$ cat src/rtl/fetch_ctrl.sv
// fetch_ctrl: instruction fetch sequencer between the PC register, the
// instruction memory and the decode stage. It keeps at most one memory
// request in flight, holds one fetched instruction for decode, and lets
// branch/jump redirects discard whatever is still in flight.
module fetch_ctrl (
    input  logic        clk,
    input  logic        reset,        // asynchronous, active-low
    input  logic [31:0] pc,
    output logic [31:0] new_pc,
    input  logic        redirect,
    input  logic [31:0] redirect_pc,
    output logic        imem_req,
    output logic [31:0] imem_addr,
    input  logic        imem_rvalid,
    input  logic [31:0] imem_rdata,
    output logic        if_valid,
    output logic [31:0] if_instr,
    output logic [31:0] if_pc,
    output logic [31:0] if_pc4,
    input  logic        id_ready
);

    localparam int DATA_W = 32;

    // IDLE: free to issue; WAIT: request outstanding, response wanted;
    // DROP: request outstanding but its response is to be thrown away.
    localparam logic [1:0] IDLE = 2'b00;
    localparam logic [1:0] WAIT = 2'b01;
    localparam logic [1:0] DROP = 2'b10;

    // Sequential address step; the add is deliberately truncated so the
    // address space wraps (0xFFFFFFFC -> 0x00000000).
    function automatic logic [DATA_W-1:0] pc_step(input logic [DATA_W-1:0] a);
        pc_step = a + DATA_W'(4);
    endfunction

    logic [1:0]        state_q,    state_d;
    logic [DATA_W-1:0] req_pc_q,   req_pc_d;
    logic              if_valid_q, if_valid_d;
    logic [DATA_W-1:0] if_instr_q, if_instr_d;
    logic [DATA_W-1:0] if_pc_q,    if_pc_d;
    logic [DATA_W-1:0] if_pc4_q,   if_pc4_d;
    logic              slot_free;

    // The output slot can take a new instruction when it is empty or when
    // decode is draining it this very cycle.
    always_comb begin
        slot_free = !if_valid_q || id_ready;
    end

    // Next-state, request and PC-advance decisions.
    always_comb begin
        state_d    = state_q;
        req_pc_d   = req_pc_q;
        if_valid_d = if_valid_q && !id_ready;
        if_instr_d = if_instr_q;
        if_pc_d    = if_pc_q;
        if_pc4_d   = if_pc4_q;
        new_pc     = pc;
        imem_req   = 1'b0;
        imem_addr  = '0;

        // While reset is asserted the flops are forced by the async reset;
        // the combinational outputs are kept quiet (no request, PC holds).
        if (reset) begin
            if (redirect) begin
                // Redirect wins over everything: no request, held entry is
                // flushed, and any outstanding response becomes garbage.
                new_pc     = redirect_pc;
                if_valid_d = 1'b0;
                case (state_q)
                    WAIT:    state_d = imem_rvalid ? IDLE : DROP;
                    DROP:    state_d = imem_rvalid ? IDLE : DROP;
                    default: state_d = IDLE;
                endcase
            end else begin
                case (state_q)
                    IDLE: begin
                        // Stray responses in IDLE are simply ignored.
                        if (slot_free) begin
                            imem_req  = 1'b1;
                            imem_addr = {pc[DATA_W-1:2], 2'b00};
                            req_pc_d  = pc;
                            new_pc    = pc_step(pc);
                            state_d   = WAIT;
                        end
                    end
                    WAIT: begin
                        // The slot was free when the request went out, so
                        // the response can never clobber an unread entry.
                        if (imem_rvalid) begin
                            if_valid_d = 1'b1;
                            if_instr_d = imem_rdata;
                            if_pc_d    = req_pc_q;
                            if_pc4_d   = pc_step(req_pc_q);
                            state_d    = IDLE;
                        end
                    end
                    DROP: begin
                        if (imem_rvalid) begin
                            state_d = IDLE;
                        end
                    end
                    default: begin
                        state_d = IDLE;
                    end
                endcase
            end
        end
    end

    // State and decode-facing registers, cleared by the async reset.
    always_ff @(posedge clk or negedge reset) begin
        if (!reset) begin
            state_q    <= IDLE;
            req_pc_q   <= '0;
            if_valid_q <= 1'b0;
            if_instr_q <= '0;
            if_pc_q    <= '0;
            if_pc4_q   <= '0;
        end else begin
            state_q    <= state_d;
            req_pc_q   <= req_pc_d;
            if_valid_q <= if_valid_d;
            if_instr_q <= if_instr_d;
            if_pc_q    <= if_pc_d;
            if_pc4_q   <= if_pc4_d;
        end
    end

    // Registered view handed to decode.
    always_comb begin
        if_valid = if_valid_q;
        if_instr = if_instr_q;
        if_pc    = if_pc_q;
        if_pc4   = if_pc4_q;
    end

endmodule

$ cat config.mk
export PLATFORM = asap7
export DESIGN_NAME = fetch_ctrl
export DESIGN_NICKNAME = d
export VERILOG_FILES = /design/src/rtl/fetch_ctrl.sv
export SDC_FILE = /design/constraint.sdc
export NUM_CORES = 1
export LEC_CHECK = 0
export BUFFER_PORTS_ARGS = -buffer_cell BUFx4_ASAP7_75t_R
export CAP_MARGIN = 0
export CORE_UTILIZATION = 58
export CORNER = WC
export CTS_BUF_LIST = BUFx8_ASAP7_75t_R BUFx16f_ASAP7_75t_R
export DETAILED_ROUTE_END_ITERATION = 8
export PLACE_DENSITY = 0.85
export SLEW_MARGIN = 20
export SYNTH_ARGS = -nofsm -noshare
export SYNTH_HDL_FRONTEND = slang
export SYNTH_SLANG_ARGS = --single-unit
export TNS_END_PERCENT = 5
$ cat constraint.sdc
# times in ps, capacitances in fF
create_clock -name clk -period 1160 [get_ports clk]
set_input_delay 116 -clock clk [delete_from_list [all_inputs] [get_ports clk]]
set_output_delay 116 -clock clk [all_outputs]
set_load 0.5 [all_outputs]
==> results of run 1 <==
==> worst min-delay path by stage <==
| stage | slack [ps] | cells after the start | endpoint | from |
|---|---|---|---|---|
| 2_1_floorplan | 80 | 1 | if_pc4[20] | if_pc4[20] |
| 3_3_place_gp | 83 | 1 | if_pc4[20] | if_pc4[20] |
| 3_5_place_dp | 84 | 1 | if_pc4[20] | if_pc4[20] |
| 4_1_cts | 10 | 1 | if_pc[8] | reset |
| 5_1_grt | 6 | 1 | if_pc[8] | reset |
| 6_report | 10 | 1 | if_pc[9] | reset |
==> logic make-up after synthesis <==
group	Yosys count	share of synthesized area
compound gates	242	0.227
xor+xnor	17	0.0241
buf+inv	221	0.107
flops	129	0.433
other cells	2	0.000774
simple gates	247	0.208
==> per-stage QoR <==
| step | power [W] | setup slack [ps] |
|---|---|---|
| after detailed placement | 0.000413 | 295 |
| after CTS | 0.000546 | 293 |
| after floorplan | 0.000314 | 564 |
| final | 0.000544 | 271 |
| after global routing | 0.000562 | 259 |
| after global placement | 0.000409 | 300 |
==> power breakdown <==
part | switching (W) | internal, W | total (W) | leakage (nW)
clock network | 0.0000484 | 0.0000832 | 0.000132 | 137
registers | 0.0000227 | 0.000167 | 0.000190 | 300
logic | 0.0000846 | 0.000137 | 0.000222 | 1230
==> final cells by class <==
type                    count  share of cell area
multi-input cells         506               0.343
flip-flops and latches    129               0.323
repair buffers            276               0.190
inverters                 145              0.0420
tie cells                 131              0.0379
clock buffers              18              0.0363
well taps                 102              0.0197
clock inverters            14             0.00733
==> routing by layer <==
metal / GRT usage / vias to the layer above
M3: 0.255 / 876
M2: 0.316 / 4979
M1: - / 3453
M5: 0.0390 / 0
M7: 0 / -
M4: 0.0622 / 144
M6: 0 / 0
==> flip-flops by register name (all words and copies together), names as in the netlist <==
register,count
if_valid,1
if_pc,32
req_pc_q,32
if_pc4,30
state_q,2
if_instr,32
==> cells in the mapped netlist, drive strengths merged, types with 6 or more instances <==
cell type / count / share of area
NAND2: 16 / 0.012
AND2: 58 / 0.045
AOI211: 7 / 0.011
OR3: 24 / 0.019
OR4: 11 / 0.010
XNOR2: 13 / 0.018
DFFASRHQN: 129 / 0.43
OAI21: 13 / 0.013
NOR2: 7 / 0.0054
OA211: 9 / 0.0093
AOI21: 9 / 0.0093
AND5: 12 / 0.012
AND3: 62 / 0.048
NAND3: 6 / 0.0085
AO22: 8 / 0.0093
BUF: 76 / 0.051
AND4: 29 / 0.026
OA21: 49 / 0.044
OR2: 15 / 0.012
AO21: 124 / 0.096
INV: 145 / 0.056
==> cells in the final DEF, fill, tap and decap left out, types with 14 or more instances in the layout <==
cell type    instances
AND2x2              58
AND3x1              62
AND4x1              29
AO21x1             124
BUFx16f             18
BUFx4              259
DFFASRHQNx1        129
INVx1              145
NAND2x1             16
OA21x2              49
OR2x2               14
OR3x1               24
TIEHIx1            129
==> impl_metrics.ini, run 1 <==
[clock_tree]
cts_buffer_depth = 2
clock-sinks = 129
clk_latency_ps = 111
cts_tree = built
cts-resized-gates = 0
htreeDepth = 4
hold_buffers = 0
clk_pin_slew_ps = 18
cts_setup_buffers = 0
ctsRootBufferMaster = BUFx8
cts_buffers = 17

[setup_path]
r2r-start = req_pc_q[4]
crit_buf_inv = 4
critPathArrivalTime_ps = 773
crit_start = redirect
cpMostUsedCell = BUFx4
crit-reg2reg-capture = if_pc4[23]
cp_top_family = buffers and inverters
crit_chain = BUFx4 > INVx1 > AND2x2 > BUFx3 > AND5x1 > AO21x1 > AO221x1 > BUFx4
endpoint = new_pc[22]
startpoint_type = primary input
cp_data_required_time_ps = 1044
endpoint_kind = primary output
critical-path-max-stage-delay_ps = 127
crit_fanout = 53
crit_path_top_delay_cell = AND2x2
path_class = primary input to primary output
path_depth = 8
rrSetupSlack_ps = 568
worst-r2r-cell-count = 5

[timing]
post-route-period-util = 0.766
tightest_slew_ps = 238
final.min_clock_period_ps = 889
finalHoldViolations = 0
clock_skew_ps = 8.45
drv_slew = 0
rsz0062_at_grt = false
tns_ps = 0
setup_viol = 0
fmax_mhz = 1120
hold_ws_ps = 10.4
slew_headroom = 0.256

[cells_and_area]
area.growth.synth_to_final_pct = 33.9
final_area_um2 = 151
seq_area_um2 = 48.9
nNetsFinal = 1307
postLayoutCoreUtil = 0.791
multi_input_area_um2 = 51.9
drive_above_1_share = 0.390
fillerInstances = 932
n_antenna_cell = 0
stdcell_count = 1321

[hold_path]
worstHoldPathType = primary input to async pin

[floorplanning]
coreArea_um2 = 191
die-area_um2 = 255
start_util = 0.591
die_w_um = 16.0
io_pins = 263
placementRows = 51
die_y_um = 16.0

[grt]
grt_usage = 0.136
gr-total-overflow = 0
grt_pass1_wl_mm = 4.39
grt_pass1_vias = 8510
grt_max_degree = 83

[place]
port_buffers = 260
placed_area_um2 = 144
dpl.hpwl_mm = 2.15
place.gp.congestion = 0.570
dp_cells = 1285

[logic_synthesis]
yosys.cell_types.count = 39
netlist_area_um2 = 113
ys_seq_elements = 129
ys_warn_count = 1
netlist_instances = 858
seq_area_frac_synth = 0.433
synthArstFlopShare = 1.00
synth_flop_cell = DFFASRHQNx1
avgSynthCellArea_um2 = 0.132

[power]
power_leakage_nw = 1670
vdd_drop_max_mv = 1.38
power_density_mw_per_mm2 = 3600

[run_status]
status = completed

[route]
totalWireLength_mm = 2.85
m3_wirelength_mm = 1.31
vias_per_cell = 7.16
drt-initial-drc-count = 271
ant_nets = 0
wl_m2_um = 943
drc_errors = 0
wire_per_inst_um = 2.16
first_pass_iters = 4
dr_wl_m4_um = 478
vias = 9452
topRoutingLayerUsed = M5

[flow_run]
max-cap-violations = 0
Note: power is estimated with default switching activity, not from simulation.
==> run 2: changes to the inputs <==
Settings changed: CORE_UTILIZATION 58 to 48, PLACE_DENSITY 0.85 to 0.75.
Clock period 1160 ps to 720 ps, I/O delays scaled along.
==> impl_metrics.ini, run 2 (same netlist as run 1, synthesis figures left out) <==
[run_status]
status = completed

[route]
vias_per_cell = 7.08
ant_nets = 0
drc_errors = 0
drt-initial-drc-count = 270
first_pass_iters = 4
wire_per_inst_um = 2.21
totalWireLength_mm = 2.95
vias = 9435

[setup_path]
endpoint_kind = primary output
crit_buf_inv = 1
cp_data_required_time_ps = 648
crit_fanout = 10
crit_path_top_delay_cell = AND4x1
critPathArrivalTime_ps = 606
crit_chain = OA211x2 > AND2x2 > AND4x1 > AOI211x1 > OR3x1 > BUFx4
worst-r2r-cell-count = 6
startpoint_type = flip-flop
path_depth = 6
cp_top_family = simple AND/OR/NAND/NOR gates
path_class = flip-flop to primary output
critical-path-max-stage-delay_ps = 108

[power]
switchingPower_w = 0.000251
power_leakage_nw = 1660
power_density_mw_per_mm2 = 5770
p_seq_frac = 0.351
switching_share = 0.288
intPower_w = 0.000619
power_frac_clock = 0.240
p_comb_frac = 0.408
vdd_drop_max_mv = 2.62

[timing]
finalHoldViolations = 0
drv_slew = 0
final.min_clock_period_ps = 678
fmax_mhz = 1470
setup_viol = 0
timing.final.ws_setup_ps = 41.8
clock_skew_ps = 10.1
rsz0062_at_grt = false
tightest_slew_ps = 236
post-route-period-util = 0.942
tns_ps = 0
slew_headroom = 0.262

[grt]
grt_pass1_wl_mm = 4.58
grt_pass1_vias = 8510
grt_max_degree = 74
grt_usage = 0.118
gr-total-overflow = 0

[hold_path]
worstHoldPathType = primary input to flip-flop
hold_depth = 2

[floorplanning]
io_pins = 263
die_y_um = 17.3
start_util = 0.489
die-area_um2 = 301
placementRows = 56
coreArea_um2 = 231
die_w_um = 17.3

[clock_tree]
cts-resized-gates = 0
ctsRootBufferMaster = BUFx8
cts_tree = built
hold_buffers = 3
cts_buffer_depth = 2
cts_buffers = 17
htreeDepth = 4
clk_latency_ps = 113
clk_pin_slew_ps = 17
cts_setup_buffers = 0
clock-sinks = 129

[cells_and_area]
n_antenna_cell = 0
stdcell_count = 1333
postLayoutCoreUtil = 0.654
final_common_cell = BUFx4
nNetsFinal = 1310
layout_common_cells = BUFx4, INVx1, DFFASRHQNx1, TIEHIx1, AO21x1
final_area_um2 = 151
drive_above_1_share = 0.391
area.growth.synth_to_final_pct = 33.7

[place]
pre_cts_ws_ps = 159
port_buffers = 260
dp_cells = 1297
place.gp.congestion = 0.565
placed_area_um2 = 144
dpl.hpwl_mm = 2.23

[flow_run]
max-cap-violations = 0
==> run 2: changes by cell type in the layout (fill, tap and decap cells not counted), sizes merged <==
cell  delta
BUF      +2
==> run 2: cell type report <==
class,count,area [um2]
inverters,145,6.36
clock inverters,14,1.14
flip-flops and latches,129,48.9
well taps,112,3.27
multi-input cells,506,51.9
clock buffers,17,5.31
repair buffers,279,28.4
fillers,1234,80.0
tie cells,131,5.73
==> run 2: routing by layer <==
metal	global-route usage	up-vias	wire [um]
M2	0.273	5037	1030
M3	0.220	801	1350
M5	0.0352	0	107
M4	0.0579	139	461
M1	-	3458	-
M6	0	0	0
M7	0	-	0
==> run 2: worst register-to-register path, delay by kind of cell (launching register included) <==
family	cells	stage delay [ps]
simple gates	3	263
compound gates	1	27
buf+inv	1	73
xor+xnor	1	46
flops	1	120
==> run 2: power groups by stage <==
stage | registers, W | clock network, W | logic, W
after floorplan | 0.000303 | 0 | 0.000203
after global placement | 0.000308 | 0 | 0.000354
after detailed placement | 0.000309 | 0 | 0.000356
after CTS | 0.000306 | 0.000211 | 0.000358
after global routing | 0.000310 | 0.000217 | 0.000375
final | 0.000306 | 0.000210 | 0.000356
==> run 2: worst paths after layout <==
kind                               endpoint  slack [ps]         from
worst max-delay path             new_pc[19]          42   state_q[1]
worst min-delay path            req_pc_q[0]           9        pc[0]
worst max register to register   if_pc4[17]         155  req_pc_q[4]
worst min register to register   if_pc4[20]          87   if_pc4[20]
max in group asynchronous         if_pc[27]         335        reset
min in group asynchronous        state_q[0]          19        reset
==> run 2: stage by stage <==
| step | power, W | hold WS, ps |
|---|---|---|
| after floorplan | 0.000506 | 43.8 |
| final | 0.000872 | 8.80 |
| after detailed placement | 0.000665 | 86.0 |
| after global routing | 0.000903 | 4.34 |
| after global placement | 0.000662 | 87.5 |
| after CTS | 0.000876 | 7.27 |
